Note: the PDK is modified. The flow below ran on IHP SG13G2 with a modified .lib file, in which the cells' delays, pin capacitances and power were randomly rescaled. The results are therefore not those of the original IHP SG13G2. The other PDK files (.lef, .gds, wire RC) are unchanged.

==> src/rtl/uart_pkg.sv <==
// Shared types and constants for the UART receive path.
package uart_pkg;
  localparam int UART_DATA_BITS = 8;
  localparam int UART_CNT_W     = $clog2(UART_DATA_BITS);

  typedef enum logic [2:0] {
    IDLE,
    START,
    DATA,
    WAIT_FIN,
    DISCARD
  } rx_state_e;
endpackage

==> src/rtl/uart_rx_fifo.sv <==
// Receive byte FIFO with wrap-bit pointers; head is visible combinationally.
// A push while full is accepted only when a pop frees a slot in the same cycle.
module uart_rx_fifo #(
  parameter int DEPTH = 4,
  parameter int W     = 8
) (
  input  logic         sysclk,
  input  logic         reset,
  input  logic         push,
  input  logic [W-1:0] push_dat,
  output logic         push_rdy,
  input  logic         pop,
  output logic [W-1:0] head_dat,
  output logic         empty
);
  localparam int AW = $clog2(DEPTH);

  logic [AW:0]  wr_q, wr_d, rd_q, rd_d;
  logic [W-1:0] mem_q [DEPTH];
  logic [W-1:0] mem_d [DEPTH];
  logic         full, do_push, do_pop;

  assign empty    = (wr_q == rd_q);
  assign full     = (wr_q[AW] != rd_q[AW]) && (wr_q[AW-1:0] == rd_q[AW-1:0]);
  assign do_pop   = pop && !empty;
  assign push_rdy = !full || do_pop;
  assign do_push  = push && push_rdy;
  assign head_dat = mem_q[rd_q[AW-1:0]];

  always_comb begin
    mem_d = mem_q;
    wr_d  = wr_q;
    rd_d  = rd_q;
    if (do_push) begin
      mem_d[wr_q[AW-1:0]] = push_dat;
      wr_d = wr_q + 1'b1;
    end
    if (do_pop) rd_d = rd_q + 1'b1;
  end

  always_ff @(posedge sysclk) begin
    if (!reset) begin
      wr_q <= '0;
      rd_q <= '0;
      for (int i = 0; i < DEPTH; i++) mem_q[i] <= '0;
    end else begin
      wr_q  <= wr_d;
      rd_q  <= rd_d;
      mem_q <= mem_d;
    end
  end
endmodule

==> src/rtl/uart_rx_deframer.sv <==
// UART RX deframer: start detect, per-tick sampling, byte commit one cycle after baud_finish.
// Optional receive FIFO under UART_RX_FIFO_EN; otherwise a single sticky holding register.
module uart_rx_deframer
  import uart_pkg::*;
#(
  parameter int SYNC_STAGES = 2,
  parameter int FIFO_DEPTH  = 4
) (
  input  logic       sysclk,
  input  logic       reset,
  input  logic       rx_en,
  input  logic       rx,
  input  logic       baud_tick,
  input  logic       baud_finish,
  input  logic       baud_status,
  output logic       baud_trigger,
  output logic       baud_enable,
  input  logic       rx_read,
  output logic [7:0] rx_data,
  output logic       rx_avail,
  output logic       rx_overrun,
  output logic       rx_busy
);
  logic [SYNC_STAGES-1:0]    sync_q, sync_d;
  logic                      prev_q, prev_d;
  logic                      rx_s, fall;
  rx_state_e                 state_q, state_d;
  logic [UART_CNT_W-1:0]     cnt_q, cnt_d;
  logic [UART_DATA_BITS-1:0] sr_q, sr_d;
  logic                      trig_q, trig_d;
  logic                      commit;
  logic                      ovr_q, ovr_d;

  assign rx_s         = sync_q[SYNC_STAGES-1];
  assign fall         = prev_q && !rx_s;
  assign baud_trigger = trig_q;
  assign baud_enable  = rx_en;
  assign rx_busy      = (state_q != IDLE);
  assign rx_overrun   = ovr_q;

  always_comb begin
    sync_d  = {sync_q[SYNC_STAGES-2:0], rx};
    prev_d  = rx_s;
    state_d = state_q;
    cnt_d   = cnt_q;
    sr_d    = sr_q;
    trig_d  = 1'b0;
    commit  = 1'b0;
    // Finish outside WAIT_FIN/DISCARD means the generator lost sync: abandon the frame.
    unique case (state_q)
      IDLE: begin
        if (fall && rx_en && !baud_status) begin
          trig_d  = 1'b1;
          state_d = START;
        end
      end
      START: begin
        if (baud_finish) begin
          state_d = IDLE;
        end else if (baud_tick) begin
          if (!rx_s) begin
            state_d = DATA;
            cnt_d   = '0;
          end else begin
            state_d = DISCARD;
          end
        end
      end
      DATA: begin
        if (baud_finish) begin
          state_d = IDLE;
        end else if (baud_tick) begin
          sr_d  = {rx_s, sr_q[UART_DATA_BITS-1:1]};
          cnt_d = cnt_q + 1'b1;
          if (cnt_q == UART_CNT_W'(UART_DATA_BITS - 1)) state_d = WAIT_FIN;
        end
      end
      WAIT_FIN: begin
        if (baud_finish) begin
          commit  = 1'b1;
          state_d = IDLE;
        end
      end
      DISCARD: begin
        if (baud_finish) state_d = IDLE;
      end
      default: state_d = IDLE;
    endcase
  end

`ifdef UART_RX_FIFO_EN
  logic push_rdy, fifo_empty;

  uart_rx_fifo #(.DEPTH(FIFO_DEPTH), .W(UART_DATA_BITS)) u_fifo (
    .sysclk   (sysclk),
    .reset    (reset),
    .push     (commit),
    .push_dat (sr_q),
    .push_rdy (push_rdy),
    .pop      (rx_read),
    .head_dat (rx_data),
    .empty    (fifo_empty)
  );

  assign rx_avail = !fifo_empty;

  always_comb begin
    ovr_d = ovr_q;
    if (rx_read) ovr_d = 1'b0;
    if (commit && !push_rdy) ovr_d = 1'b1;
  end
`else
  logic [UART_DATA_BITS-1:0] data_q, data_d;
  logic                      avail_q, avail_d;

  assign rx_data  = data_q;
  assign rx_avail = avail_q;

  // A read coinciding with a commit consumes the old byte, so no overrun.
  always_comb begin
    data_d  = data_q;
    avail_d = avail_q;
    ovr_d   = ovr_q;
    if (rx_read && avail_q) begin
      avail_d = 1'b0;
      ovr_d   = 1'b0;
    end
    if (commit) begin
      data_d  = sr_q;
      avail_d = 1'b1;
      if (avail_q && !rx_read) ovr_d = 1'b1;
    end
  end

  always_ff @(posedge sysclk) begin
    if (!reset) begin
      data_q  <= '0;
      avail_q <= 1'b0;
    end else begin
      data_q  <= data_d;
      avail_q <= avail_d;
    end
  end
`endif

  always_ff @(posedge sysclk) begin
    if (!reset) begin
      sync_q  <= '1;
      prev_q  <= 1'b1;
      state_q <= IDLE;
      cnt_q   <= '0;
      sr_q    <= '0;
      trig_q  <= 1'b0;
      ovr_q   <= 1'b0;
    end else begin
      sync_q  <= sync_d;
      prev_q  <= prev_d;
      state_q <= state_d;
      cnt_q   <= cnt_d;
      sr_q    <= sr_d;
      trig_q  <= trig_d;
      ovr_q   <= ovr_d;
    end
  end
endmodule

==> config.mk <==
export PLATFORM = ihp-sg13g2
export DESIGN_NAME = uart_rx_deframer
export DESIGN_NICKNAME = d
export VERILOG_FILES = /design/src/rtl/uart_pkg.sv /design/src/rtl/uart_rx_fifo.sv /design/src/rtl/uart_rx_deframer.sv
export SDC_FILE = /design/constraint.sdc
export NUM_CORES = 1
export LEC_CHECK = 0
export BUFFER_PORTS_ARGS = -buffer_cell sg13g2_buf_4
export CAP_MARGIN = 20
export CORE_AREA = 22 22 99 102
export CTS_BUF_LIST = sg13g2_buf_8
export DETAILED_ROUTE_END_ITERATION = 7
export DIE_AREA = 0 0 121 124
export HOLD_SLACK_MARGIN = 0.03
export LIB_FILES = /design/modified/sg13g2_stdcell_typ_1p20V_25C.lib
export PLACE_DENSITY = 0.75
export SLEW_MARGIN = 5
export SYNTH_ARGS = -nofsm -noshare
export SYNTH_HDL_FRONTEND = slang
export SYNTH_SLANG_ARGS = --single-unit
==> constraint.sdc <==
create_clock -name sysclk -period 1.6 [get_ports sysclk]
set_input_delay 0.32 -clock sysclk [delete_from_list [all_inputs] [get_ports sysclk]]
set_output_delay 0.32 -clock sysclk [all_outputs]
set_load 0.005 [all_outputs]
==> ihp-sg13g2_excerpts/config.mk <==
# From ihp-sg13g2/config.mk (excerpt)
# A value set with ?= is a default, which the design's own settings replace.
export DONT_USE_CELLS += \
sg13g2_lgcp_1 \
sg13g2_sighold \
sg13g2_slgcp_1 \
sg13g2_dfrbp_2
export CORE_MARGIN ?= 17.5
export PLACE_DENSITY ?= 0.65
export MIN_ROUTING_LAYER    ?= Metal2
export MAX_ROUTING_LAYER    ?= Metal5
==> ihp-sg13g2_excerpts/tech.lef <==
# From ihp-sg13g2/lef/sg13g2_tech.lef (excerpt)
LAYER Metal2
  TYPE ROUTING ;
  DIRECTION VERTICAL ;
  PITCH 0.48 ;
  WIDTH 0.20 ;
END Metal2
LAYER Metal3
  TYPE ROUTING ;
  DIRECTION HORIZONTAL ;
  PITCH 0.42 ;
  WIDTH 0.20 ;
END Metal3
LAYER Metal4
  TYPE ROUTING ;
  DIRECTION VERTICAL ;
  PITCH 0.48 ;
  WIDTH 0.20 ;
END Metal4
LAYER Metal5
  TYPE ROUTING ;
  DIRECTION HORIZONTAL ;
  PITCH 0.42 ;
  WIDTH 0.20 ;
END Metal5
# From ihp-sg13g2/lef/sg13g2_stdcell.lef (excerpt)
SITE CoreSite
  CLASS CORE ;
  SIZE 0.48 BY 3.78 ;
END CoreSite
==> ihp-sg13g2_excerpts/setRC.tcl <==
# From ihp-sg13g2/setRC.tcl (excerpt)
# kohm/um and pF/um, for estimates until the routed wires are extracted.
set_layer_rc -layer Metal2 -resistance 2.53519E-03 -capacitance 1.69121E-04
set_layer_rc -layer Metal3 -resistance 1.54329E-03 -capacitance 1.82832E-04
set_layer_rc -layer Metal4 -resistance 6.31424E-04 -capacitance 1.66454E-04
set_layer_rc -layer Metal5 -resistance 6.84051E-04 -capacitance 8.57431E-05
set_wire_rc -signal -resistance 2.07259E-03 -capacitance 1.73072E-04
set_wire_rc -clock -resistance 2.48603E-03 -capacitance 1.44812E-04
==> ihp-sg13g2_excerpts/modified/cells.lib <==
/* modified .lib (not the original values) */
/* Excerpt of the modified library that the flow read. It holds, for a selection of cell families,
   the type with the most instances after synthesis of run 1. Some cells of the worst setup path
   after layout of run 1 are included. Some of that path's arcs have their delay table, with only
   the index points near the path's slews and loads. Further tables are examples, with their first
   few index points only. Other cells, attributes and tables are omitted. */
/* /design/modified/sg13g2_stdcell_typ_1p20V_25C.lib (modified) */
library (sg13g2_stdcell_typ_1p20V_25C) {
  delay_model : table_lookup;
  capacitive_load_unit (1,pf);
  leakage_power_unit : "1pW";
  time_unit : "1ns";
  voltage_unit : "1V";
  nom_voltage : 1.2;
  power_lut_template (POWER_7x7ds1) {
    variable_1 : input_transition_time;
    variable_2 : total_output_net_capacitance;
  }
  lu_table_template (TIMING_DELAY_7x7ds1) {
    variable_1 : input_net_transition;
    variable_2 : total_output_net_capacitance;
  }
  power_lut_template (passive_POWER_7x1ds1) {
    variable_1 : input_transition_time;
  }
  cell (sg13g2_a21oi_1) {
    area : 9.072;
    cell_leakage_power : 171.716;
    pin (Y) {
      direction : "output";
      function : "!((A1*A2)+B1)";
      timing () {
        related_pin : "A1";
        timing_sense : negative_unate;
        timing_type : combinational;
        cell_rise (TIMING_DELAY_7x7ds1) {
          index_1 ("0.0186, 0.0966");
          index_2 ("0.001, 0.0234, 0.039");
          values ( \
            "0.0328371, 0.125092, 0.188115", \
            "0.0508535, 0.147813, 0.211133" \
          );
        }
      }
      internal_power () {
        related_pin : "B1";
        rise_power (POWER_7x7ds1) {
          index_1 ("0.0186, 0.0966, 0.174");
          index_2 ("0.001, 0.0234, 0.039");
          values ( \
            "0.0020284, 0.00243311, 0.00239577", \
            "0.00197463, 0.00220801, 0.00225145", \
            "0.00211392, 0.00213877, 0.00219259" \
          );
        }
      }
    }
    pin (A1) {
      direction : "input";
      capacitance : 0.00367698;
      rise_capacitance : 0.00364282;
      fall_capacitance : 0.00371114;
    }
    pin (A2) {
      direction : "input";
      capacitance : 0.00372038;
      rise_capacitance : 0.0037769;
      fall_capacitance : 0.00366386;
    }
    pin (B1) {
      direction : "input";
      capacitance : 0.00351151;
      rise_capacitance : 0.00359754;
      fall_capacitance : 0.0034255;
    }
  }
  cell (sg13g2_and2_1) {
    area : 9.072;
    cell_leakage_power : 211.919;
    pin (X) {
      direction : "output";
      function : "(A*B)";
      timing () {
        related_pin : "A";
        timing_sense : positive_unate;
        timing_type : combinational;
        cell_rise (TIMING_DELAY_7x7ds1) {
          index_1 ("0.0186, 0.0966, 0.174");
          index_2 ("0.001, 0.0234");
          values ( \
            "0.0828719, 0.168853", \
            "0.123109, 0.210306", \
            "0.149514, 0.237744" \
          );
        }
      }
    }
    pin (A) {
      direction : "input";
      capacitance : 0.00310192;
      rise_capacitance : 0.00310413;
      fall_capacitance : 0.0030997;
    }
    pin (B) {
      direction : "input";
      capacitance : 0.00309407;
      rise_capacitance : 0.00315919;
      fall_capacitance : 0.00302894;
    }
  }
  cell (sg13g2_buf_1) {
    area : 7.2576;
    pin (X) {
      direction : "output";
      function : "A";
      timing () {
        related_pin : "A";
        timing_sense : positive_unate;
        timing_type : combinational;
        cell_fall (TIMING_DELAY_7x7ds1) {
          index_1 ("0.0966, 0.174");
          index_2 ("0.001, 0.0234");
          values ( \
            "0.0906102, 0.150664", \
            "0.111746, 0.173272" \
          );
        }
      }
    }
    pin (A) {
      direction : "input";
      capacitance : 0.00244446;
      rise_capacitance : 0.00247615;
      fall_capacitance : 0.00241277;
    }
  }
  cell (sg13g2_buf_4) {
    area : 14.5152;
    pin (X) {
      direction : "output";
      function : "A";
      timing () {
        related_pin : "A";
        timing_sense : positive_unate;
        timing_type : combinational;
        cell_fall (TIMING_DELAY_7x7ds1) {
          index_1 ("0.0186, 0.0966");
          index_2 ("0.001, 0.0936");
          values ( \
            "0.0661913, 0.134245", \
            "0.105836, 0.174958" \
          );
        }
      }
    }
    pin (A) {
      direction : "input";
      capacitance : 0.00399832;
      rise_capacitance : 0.00416794;
      fall_capacitance : 0.00382872;
    }
  }
  cell (sg13g2_buf_8) {
    area : 23.5872;
    cell_leakage_power : 1205.28;
    pin (X) {
      direction : "output";
      function : "A";
    }
    pin (A) {
      direction : "input";
      capacitance : 0.00925104;
      rise_capacitance : 0.00940556;
      fall_capacitance : 0.00909654;
    }
  }
  cell (sg13g2_dfrbpq_1) {
    area : 48.9888;
    cell_leakage_power : 556.462;
    pin (Q) {
      direction : "output";
      function : "IQ";
      timing () {
        related_pin : "CLK";
        timing_sense : non_unate;
        timing_type : rising_edge;
        cell_fall (TIMING_DELAY_7x7ds1) {
          index_1 ("0.0186, 0.0966");
          index_2 ("0.039, 0.0648");
          values ( \
            "0.272979, 0.336962", \
            "0.315395, 0.379345" \
          );
        }
      }
    }
    pin (CLK) {
      direction : "input";
      capacitance : 0.0026035;
      rise_capacitance : 0.00279119;
      fall_capacitance : 0.00238453;
      internal_power () {
        rise_power (passive_POWER_7x1ds1) {
          index_1 ("0.0186, 0.0966");
          values ( \
            "0.00729089, 0.00703593" \
          );
        }
      }
    }
    pin (D) {
      direction : "input";
      capacitance : 0.00133444;
      rise_capacitance : 0.00132496;
      fall_capacitance : 0.00134394;
    }
    pin (RESET_B) {
      direction : "input";
      capacitance : 0.00478146;
      rise_capacitance : 0.00479079;
      fall_capacitance : 0.00477368;
    }
    ff (IQ,IQN) {
      clear : "RESET_B'";
      clocked_on : "CLK";
      next_state : "D";
    }
  }
  cell (sg13g2_inv_1) {
    area : 5.4432;
    cell_leakage_power : 106.475;
    pin (Y) {
      direction : "output";
      function : "!(A)";
      timing () {
        related_pin : "A";
        timing_sense : negative_unate;
        timing_type : combinational;
        cell_fall (TIMING_DELAY_7x7ds1) {
          index_1 ("0.0186, 0.0966, 0.174");
          index_2 ("0.001, 0.0234");
          values ( \
            "0.014714, 0.0533897", \
            "0.0293663, 0.087209", \
            "0.037301, 0.112402" \
          );
        }
      }
    }
    pin (A) {
      direction : "input";
      capacitance : 0.00278143;
      rise_capacitance : 0.00283162;
      fall_capacitance : 0.00273124;
    }
  }
  cell (sg13g2_mux2_1) {
    area : 18.144;
    cell_leakage_power : 504.995;
    pin (X) {
      direction : "output";
      function : "(!S*A0)+(S*A1)";
      timing () {
        related_pin : "A0";
        timing_sense : positive_unate;
        timing_type : combinational;
        cell_rise (TIMING_DELAY_7x7ds1) {
          index_1 ("0.0186, 0.0966, 0.174");
          index_2 ("0.001, 0.0234, 0.039");
          values ( \
            "0.0536561, 0.101618, 0.131766", \
            "0.0777754, 0.125964, 0.156177", \
            "0.0941884, 0.142983, 0.173293" \
          );
        }
      }
      internal_power () {
        related_pin : "S";
        rise_power (POWER_7x7ds1) {
          index_1 ("0.0186, 0.0966");
          index_2 ("0.001, 0.0234");
          values ( \
            "0.00608144, 0.00633644", \
            "0.00602024, 0.00626231" \
          );
        }
      }
    }
    pin (A0) {
      direction : "input";
      capacitance : 0.00244688;
      rise_capacitance : 0.00248425;
      fall_capacitance : 0.00240951;
    }
    pin (A1) {
      direction : "input";
      capacitance : 0.00253846;
      rise_capacitance : 0.00257567;
      fall_capacitance : 0.00250124;
    }
    pin (S) {
      direction : "input";
      capacitance : 0.00444427;
      rise_capacitance : 0.004485;
      fall_capacitance : 0.00440355;
    }
  }
  cell (sg13g2_nand2b_1) {
    area : 9.072;
    cell_leakage_power : 180.065;
    pin (Y) {
      direction : "output";
      function : "!(!A_N*B)";
      timing () {
        related_pin : "A_N";
        timing_sense : positive_unate;
        timing_type : combinational;
        cell_rise (TIMING_DELAY_7x7ds1) {
          index_1 ("0.0186, 0.0966, 0.174");
          index_2 ("0.001, 0.0234, 0.039");
          values ( \
            "0.035942, 0.0811185, 0.111148", \
            "0.0589544, 0.104525, 0.134683", \
            "0.0734677, 0.119455, 0.149566" \
          );
        }
      }
    }
    pin (A_N) {
      direction : "input";
      capacitance : 0.00208523;
      rise_capacitance : 0.00211305;
      fall_capacitance : 0.0020574;
    }
    pin (B) {
      direction : "input";
      capacitance : 0.00281359;
      rise_capacitance : 0.00292365;
      fall_capacitance : 0.00270355;
    }
  }
  cell (sg13g2_nor2_1) {
    area : 7.2576;
    cell_leakage_power : 131.019;
    pin (Y) {
      direction : "output";
      function : "!(A+B)";
    }
    pin (A) {
      direction : "input";
      capacitance : 0.00340556;
      rise_capacitance : 0.00337364;
      fall_capacitance : 0.00343748;
    }
    pin (B) {
      direction : "input";
      capacitance : 0.00326935;
      rise_capacitance : 0.0033519;
      fall_capacitance : 0.00318678;
    }
  }
  cell (sg13g2_nor3_1) {
    area : 9.072;
    pin (Y) {
      direction : "output";
      function : "!(A+B+C)";
      timing () {
        related_pin : "C";
        timing_sense : negative_unate;
        timing_type : combinational;
        cell_rise (TIMING_DELAY_7x7ds1) {
          index_1 ("0.0186, 0.0966, 0.174");
          index_2 ("0.001, 0.0234, 0.039");
          values ( \
            "0.0665137, 0.309643, 0.474946", \
            "0.0967129, 0.345237, 0.511189", \
            "0.116641, 0.381933, 0.547506" \
          );
        }
      }
    }
    pin (A) {
      direction : "input";
      capacitance : 0.0033723;
      rise_capacitance : 0.00332655;
      fall_capacitance : 0.00341804;
    }
    pin (B) {
      direction : "input";
      capacitance : 0.00338493;
      rise_capacitance : 0.00337417;
      fall_capacitance : 0.00339571;
    }
    pin (C) {
      direction : "input";
      capacitance : 0.00324661;
      rise_capacitance : 0.00333332;
      fall_capacitance : 0.0031599;
    }
  }
  cell (sg13g2_o21ai_1) {
    area : 9.072;
    cell_leakage_power : 203.89;
    pin (Y) {
      direction : "output";
      function : "!((A1+A2)*B1)";
      timing () {
        related_pin : "A1";
        timing_sense : negative_unate;
        timing_type : combinational;
        cell_rise (TIMING_DELAY_7x7ds1) {
          index_1 ("0.0186, 0.0966");
          index_2 ("0.001, 0.0234");
          values ( \
            "0.0474575, 0.158775", \
            "0.0676973, 0.181783" \
          );
        }
      }
    }
    pin (A1) {
      direction : "input";
      capacitance : 0.00364127;
      rise_capacitance : 0.00374131;
      fall_capacitance : 0.00354123;
    }
    pin (A2) {
      direction : "input";
      capacitance : 0.00360785;
      rise_capacitance : 0.00380974;
      fall_capacitance : 0.00340595;
    }
    pin (B1) {
      direction : "input";
      capacitance : 0.0034664;
      rise_capacitance : 0.00356359;
      fall_capacitance : 0.00336921;
    }
  }
  cell (sg13g2_tiehi) {
    area : 7.2576;
    cell_leakage_power : 66.1954;
    pin (L_HI) {
      direction : "output";
      function : "1";
    }
  }
}
The following results are with the modified .lib, not the original.
* The excerpt's cells in the synthesized netlist of run 1 *
cells by type
  library cell      count  area (um^2)
  dfrbpq_1          28     1,371.7
  a21oi_1           16     145.2
  nand2b_1          15     136.1
  mux2_1            10     181.4
  and2_1            9      81.6
  nor2_1            7      50.8
  inv_1             7      38.1
  nor3_1            4      36.3
  buf_8             3      70.8
  o21ai_1           3      27.2
  buf_1             3      21.8
  buf_4             2      29.0
  tiehi             1      7.3
  other types (13)  31     301.2
  total             139    2,498.4

* Cell delays on the worst setup path of the routed design of run 1 *
Loads are pin plus wire capacitance. Wire resistance can move a delay away from a plain table lookup.

start of the path
  kind = reg-to-output
  launch clock arrival = 0.1558 ns

arc by arc
  library cell  arc       edge in and out  wire delay to the input (ns)  input transition (ns)  output load (pF)  cell delay (ns)
  dfrbpq_1      CLK -> Q  rise -> fall     0.0000                        0.0317                 0.0409            0.2843
  buf_1         A -> X    fall -> fall     0.0006                        0.1460                 0.0173            0.1483
  nor3_1        C -> Y    fall -> rise     0.0000                        0.0677                 0.0078            0.1605
  inv_1         A -> Y    rise -> fall     0.0001                        0.1664                 0.0096            0.0646
  buf_4         A -> X    fall -> fall     0.0001                        0.0458                 0.0076            0.0849

at the end point
  arrival = 0.8992 ns
  data required time = 1.2800 ns
  path slack = 0.3808 ns

The following results are with the modified .lib, not the original.
==> results of run 1 <==
-- cell usage after synthesis, drive strengths merged --
cell type / n
buf: 8
and2: 9
a22oi: 1
tiehi: 1
mux2: 10
nand2b: 15
nand3b: 1
nor3: 4
nand4: 2
nor4: 2
nor2b: 6
and4: 1
nand2: 11
a21oi: 16
inv: 7
a221oi: 1
dfrbpq: 28
o21ai: 3
a21o: 2
and3: 1
nor2: 8
nand3: 2
-- cell families (layout without fill, tap and decap cells) --
logic type | count (synthesis) | in the layout | synth area share [%]
compound gates | 23 | 23 | 8.93
buf+inv | 15 | 40 | 6.39
flops | 28 | 28 | 54.9
mux | 10 | 10 | 7.26
other cells | 1 | 28 | 0.290
simple gates | 62 | 62 | 22.2
-- worst register-to-register path: stages, from the launching register on --
cell,delay (ps)
dfrbpq_1,280
nor2_2,180
nand4_1,150
buf_1,200
mux2_1,120
and2_1,100
-- how the worst max path moves through the flow --
stage | end | slack (ps) | cells after the start
global route | rx_busy | 300 | 4
floorplan | rx_data[4]$_SDFFE_PN0P_ | 620 | 7
finish | rx_busy | 380 | 4
global placement | sr_q[6]$_SDFFE_PN0P_ | 390 | 6
CTS | rx_busy | 350 | 4
detailed placement | sr_q[3]$_SDFFE_PN0P_ | 360 | 6
-- metal layers --
metal | vias up | part of all wire, % | wire length (um)
Metal5 | - | 0 | 0
Metal4 | 0 | 1.2 | 47
Metal3 | 12 | 39 | 1490
Metal2 | 410 | 59 | 2250
Metal1 | 567 | - | -
-- cell type report --
| type | count | area, um2 |
|---|---|---|
| inverters | 7 | 38.1 |
| repair buffers | 28 | 348 |
| tie cells | 28 | 203 |
| flip-flops and latches | 28 | 1370 |
| fillers | 325 | 2770 |
| clock buffers | 5 | 118 |
| multi-input cells | 95 | 960 |
-- state kept, by name, indices dropped and copies added (netlist names) --
signal,flops
state_q,3
sync_q,2
baud_trigger,1
prev_q,1
cnt_q,3
rx_overrun,1
rx_data,8
sr_q,8
rx_avail,1
-- power groups by stage --
stage | combinational, mW | clock (mW) | sequential [mW]
after floorplan | 0.0872 | 0 | 0.656
after global placement | 0.130 | 0 | 0.652
after detailed placement | 0.135 | 0 | 0.653
after CTS | 0.135 | 0.351 | 0.648
after global routing | 0.156 | 0.379 | 0.650
final | 0.137 | 0.340 | 0.648
-- stage by stage --
stage	setup WS (ps)	instance area [um2]	utilization [%]	hold WS, ps	instances
finish	381	3040	52.3	271	191
global route	298	3040	52.3	286	191
CTS	352	3040	52.3	275	191
detailed placement	364	2920	50.3	264	186
global placement	394	2920	50.3	256	186
floorplan	617	2690	-	252	166
==> results.json, run 1 <==
{
  "dieArea_um2": 15000,
  "netSwitchingPower_mw": 0.248,
  "grt_pass1_wl_um": 6280,
  "power_density_nw_per_um2": 370,
  "status": "complete, no violations",
  "synth_area_um2": 2500,
  "worstSetupEndpointType": "primary output",
  "clock_path_buffers": 2,
  "power_mw": 1.12,
  "clock_latency_ps": 160,
  "dp.final_hpwl_um": 3020,
  "skew_ps": 1.67,
  "finalMaxSlewViolations": 0,
  "fin_crit_ps": 1220,
  "rows": 20,
  "fin_setup_tns_ps": 0,
  "wl_per_cell_um": 19.8,
  "antenna_found_initial": 0,
  "setup_viol": 0,
  "syn2layout_area_growth_pct": 21.6,
  "cts_tree": "done",
  "most-common-layout-cells": "dfrbpq_1 (28), tiehi (28), buf_4 (20)",
  "use_metal3_pct": 5.19,
  "use_metal2_pct": 10.8,
  "ant_nets": 0,
  "cp.arrival_ps": 900,
  "worstHoldStart": "sync_q[0]$_SDFF_PN1_",
  "synth_area_leaders": "dfrbpq_1 (55%), mux2_1 (7.3%), a21oi_1 (5.8%)",
  "swShare_pct": 22.1,
  "drive_gt1_share_pct": 14.1,
  "ys.warnings.count": 1,
  "hold_viol": 0,
  "maxCapViolations": 0,
  "worst-path-buf-inv": 3,
  "setup.worst_path.start_class": "flop",
  "gp_congestion": 0.465,
  "initialDrtViolationCount": 56,
  "routed_wl_um": 3790,
  "critPathMaxFanout": 8,
  "drtPass1Iterations": 4,
  "drv_fanout": 0,
  "io_pins": 21,
  "period_share_pct": 76.2,
  "slew-limit-headroom_pct": 91.5,
  "top_usage_layer": "Metal2",
  "seq_power_share_pct": 57.6,
  "crit_chain": "buf_1, nor3_1, inv_1, buf_4",
  "h-tree-depth": 2,
  "synth_top_area_share_pct": 54.9,
  "ys_seq_area_share_pct": 54.9,
  "cts_buffers": 5,
  "grt.total_usage_pct": 3.83,
  "clkSlewWorstSetupHoldPaths_ps": 30,
  "p_leak_nw": 228,
  "clock.fmax_mhz": 820,
  "worst_pin_slew_ps": 214,
  "postCtsSetupBuffers": 0,
  "routed_via_density": 5.18,
  "n_antenna_cell": 0,
  "ys_ff_latch": 28,
  "crit_start": "state_q[2]$_SDFFE_PN0P_",
  "internal_power_mw": 0.876,
  "critPathKind": "reg2out",
  "cts_resized": 0,
  "ir_drop_mv": 2.42,
  "ctsHoldBuffers": 0,
  "die_w_um": 121,
  "reg2reg_depth": 5,
  "grt_util_metal4_pct": 0,
  "r2r-start": "state_q[2]$_SDFFE_PN0P_",
  "hold_class": "reg2reg",
  "initial_core_util_pct": 43.0,
  "pwr-share-comb_pct": 12.2,
  "cts_sinks": 28,
  "rsz0062_at_grt": "no",
  "slowest_stage": "dfrbpq_1",
  "min_path_cells": 1,
  "cts-root-buf": "buf_8",
  "critPathTopFamily": "buffers and inverters",
  "worstReg2RegEnd": "sr_q[3]$_SDFFE_PN0P_",
  "grt_remaining_overflow": 0,
  "power_frac_clock_pct": 30.2,
  "synth_area_per_cell_um2": 18.0,
  "port_buffers": 20,
  "rrSetupSlack_ps": 430,
  "vias": 989,
  "fp.coreArea_um2": 5810,
  "synthDistinctLibCells": 26,
  "fin_nets": 201,
  "grt_pass1_vias": 1032,
  "post-synth-top-area-cell": "dfrbpq_1",
  "die_y_um": 124,
  "taps": 0,
  "grt_max_degree": 9,
  "required_ps": 1280,
  "synthCells": 139,
  "drc_errors": 0,
  "cpPeakStageDelay_ps": 280,
  "hold_end": "sync_q[1]$_SDFF_PN1_"
}
Note: power is estimated with default switching activity, not from simulation.
==> run 2: changes to the inputs <==
--- a/config.mk
+++ b/config.mk
@@ -5,15 +5,16 @@
 export SDC_FILE = /design/constraint.sdc
 export NUM_CORES = 1
 export LEC_CHECK = 0
+export ABC_AREA = 1
 export BUFFER_PORTS_ARGS = -buffer_cell sg13g2_buf_4
 export CAP_MARGIN = 20
-export CORE_AREA = 22 22 99 102
+export CORE_AREA = 22 22 100 103
 export CTS_BUF_LIST = sg13g2_buf_8
 export DETAILED_ROUTE_END_ITERATION = 7
-export DIE_AREA = 0 0 121 124
+export DIE_AREA = 0 0 122 125
 export HOLD_SLACK_MARGIN = 0.03
 export LIB_FILES = /design/modified/sg13g2_stdcell_typ_1p20V_25C.lib
-export PLACE_DENSITY = 0.75
+export PLACE_DENSITY = 0.77
 export SLEW_MARGIN = 5
 export SYNTH_ARGS = -nofsm -noshare
 export SYNTH_HDL_FRONTEND = slang
==> constraint.sdc (replaced) <==
create_clock -name sysclk -period 1 [get_ports sysclk]
set_input_delay 0.2 -clock sysclk [delete_from_list [all_inputs] [get_ports sysclk]]
set_output_delay 0.2 -clock sysclk [all_outputs]
set_load 0.005 [all_outputs]
The following results are with the modified .lib, not the original.
==> results.json, run 2 <==
{
  "status": "complete, no violations",
  "cp.arrival_ps": 930,
  "drv_fanout": 0,
  "fin_hold_ws_ps": 187,
  "fp.coreArea_um2": 6170,
  "synth_area_leaders": "dfrbpq_1 (54%), inv_1 (8.7%), o21ai_1 (6.0%)",
  "n_antenna_cell": 0,
  "critPathKind": "reg2reg",
  "dieArea_um2": 15300,
  "p_leak_nw": 245,
  "cts_sinks": 28,
  "ys_ff_latch": 28,
  "finalMaxSlewViolations": 0,
  "fin_crit_ps": 898,
  "drtPass1Iterations": 4,
  "synth_comb_area_leader": "compound AO/OA/AOI/OAI gates",
  "initialDrtViolationCount": 42,
  "die_y_um": 125,
  "wl_metal3_um": 1570,
  "synth_simple_gate_area_share_pct": 14.3,
  "cts_tree": "done",
  "most-common-layout-cells": "inv_1 (41), dfrbpq_1 (28), tiehi (28)",
  "rows": 21,
  "ys.flop_type": "dfrbpq_1",
  "worst_pin_slew_ps": 176,
  "seq_power_share_pct": 51.5,
  "taps": 0,
  "synthCells": 164,
  "antenna_found_initial": 0,
  "wl_per_cell_um": 17.4,
  "pwr-share-comb_pct": 23.7,
  "routed_via_density": 4.91,
  "ir_drop_mv": 6.11,
  "ant_nets": 0,
  "die_w_um": 122,
  "synthMuxAreaShare_pct": 0,
  "grt_max_degree": 9,
  "grt.total_usage_pct": 3.73,
  "skew_ps": 2.21,
  "power_frac_clock_pct": 24.8,
  "grt_remaining_overflow": 0,
  "swShare_pct": 27.8,
  "gp_congestion": 0.481,
  "cts-root-buf": "buf_8",
  "ys_seq_area_share_pct": 53.7,
  "routed_wl_um": 3790,
  "synth_compound_area_share_pct": 15.9,
  "setup_viol": 0,
  "fin_setup_tns_ps": 0,
  "top_layer_used": "Metal4",
  "maxCapViolations": 0,
  "synth_area_um2": 2550,
  "synth_top_area_share_pct": 53.7,
  "hold_class": "in2reg",
  "drive_gt1_share_pct": 16.1,
  "slew-limit-headroom_pct": 93.0,
  "clock_latency_ps": 150,
  "hold_viol": 0,
  "critPathMaxFanout": 5,
  "synth_area_per_cell_um2": 15.6,
  "ys.warnings.count": 1,
  "rsz0062_at_grt": "no",
  "worstSetupEndpointType": "flop",
  "drt-metal2-wl_um": 2160,
  "worstHoldStart": "rx",
  "cts_buffers": 5,
  "grt_pass1_vias": 1096,
  "netSwitchingPower_mw": 0.609,
  "setup.worst_path.start_class": "flop",
  "dp.final_hpwl_um": 3060,
  "fin_nets": 228,
  "synth_common_cells": "inv_1 (41), dfrbpq_1 (28), nand2_1 (20)",
  "crit_start": "state_q[0]$_SDFFE_PN0P_",
  "r2r-start": "state_q[0]$_SDFFE_PN0P_",
  "io_pins": 21,
  "port_buffers": 20,
  "clkSlewWorstSetupHoldPaths_ps": 30,
  "vias": 1071,
  "synthDistinctLibCells": 21,
  "post-synth-top-area-cell": "dfrbpq_1",
  "initial_core_util_pct": 41.4,
  "internal_power_mw": 1.58,
  "metal4_wirelength_um": 64,
  "syn2layout_area_growth_pct": 21.9,
  "grt_pass1_wl_um": 6210,
  "power_density_nw_per_um2": 702,
  "final_common_cell": "inv_1",
  "clock_path_buffers": 2,
  "h-tree-depth": 2,
  "yosysMostFrequentCell": "inv_1",
  "drc_errors": 0,
  "clock.fmax_mhz": 1110,
  "synth-xor-area-share_pct": 0.568,
  "period_share_pct": 89.8,
  "required_ps": 1030
}
[run 2: cell count changes after synthesis, moves of 9 or more]
| cell | delta |
|---|---|
| and2_1 | -9 |
| inv_1 | +34 |
| mux2_1 | -10 |
| nand2_1 | +9 |
| nand2b_1 | -10 |
| nand3_1 | +12 |
| o21ai_1 | +14 |
[run 2: layout make-up]
type                    count  area [um2]
inverters                  45         259
multi-input cells          84         787
tie cells                  28         203
flip-flops and latches     28        1370
clock buffers               5         118
repair buffers             28         376
fillers                   380        3060
[run 2: path summary, 6_finish.rpt]
| kind | end | slack, ps | cells past startpoint |
|---|---|---|---|
| min | sync_q[0]$_SDFF_PN1_ | 190 | 2 |
| max | sr_q[6]$_SDFFE_PN0P_ | 100 | 8 |
| min reg2reg | sync_q[1]$_SDFF_PN1_ | 270 | 1 |
| max reg2reg | sr_q[6]$_SDFFE_PN0P_ | 100 | 8 |
[run 2: logic make-up after synthesis]
| family | count (synthesis) |
|---|---|
| other | 1 |
| AO/OA/AOI/OAI | 40 |
| buffers and inverters | 51 |
| XOR/XNOR | 1 |
| AND/OR/NAND/NOR | 43 |
| flip-flops | 28 |
[run 2: power groups by stage]
stage               sequential [mW]  clock (mW)  combinational, mW
detailed placement             1.14           0              0.516
global placement               1.13           0              0.502
floorplan                      1.13           0              0.378
global route                   1.13       0.605              0.597
finish                         1.13       0.542              0.519
CTS                            1.13       0.565              0.521
[run 2: critical path: stages (launching register included)]
cell	delay (ps)
dfrbpq_1	230
inv_4	30
nand3_1	80
inv_2	50
nand3_1	120
buf_2	150
a21oi_1	60
o21ai_1	40
inv_1	20
[run 2: per-layer routing]
metal,global-route usage (%),up-vias
Metal4,0,0
Metal2,9.46,438
Metal3,5.86,15
Metal5,0,-
Metal1,-,618
[run 2: stage by stage]
stage	util (%)	cell area, um2	cells	power, mW	worst slack, ps
after floorplan	-	2750	191	1.51	216
after global placement	48.4	2990	213	1.64	144
after detailed placement	48.4	2990	213	1.65	126
after CTS	50.4	3110	218	2.21	84.3
after global routing	50.5	3120	218	2.34	19.1
final	50.5	3120	218	2.19	102
[run 2: what timing repair did]
item                                    4_1_cts  5_1_grt
endpoints found under the setup margin        0        1
hold buffers                                  0        0
setup buffers                                 0        0
gates resized for setup                       0        2
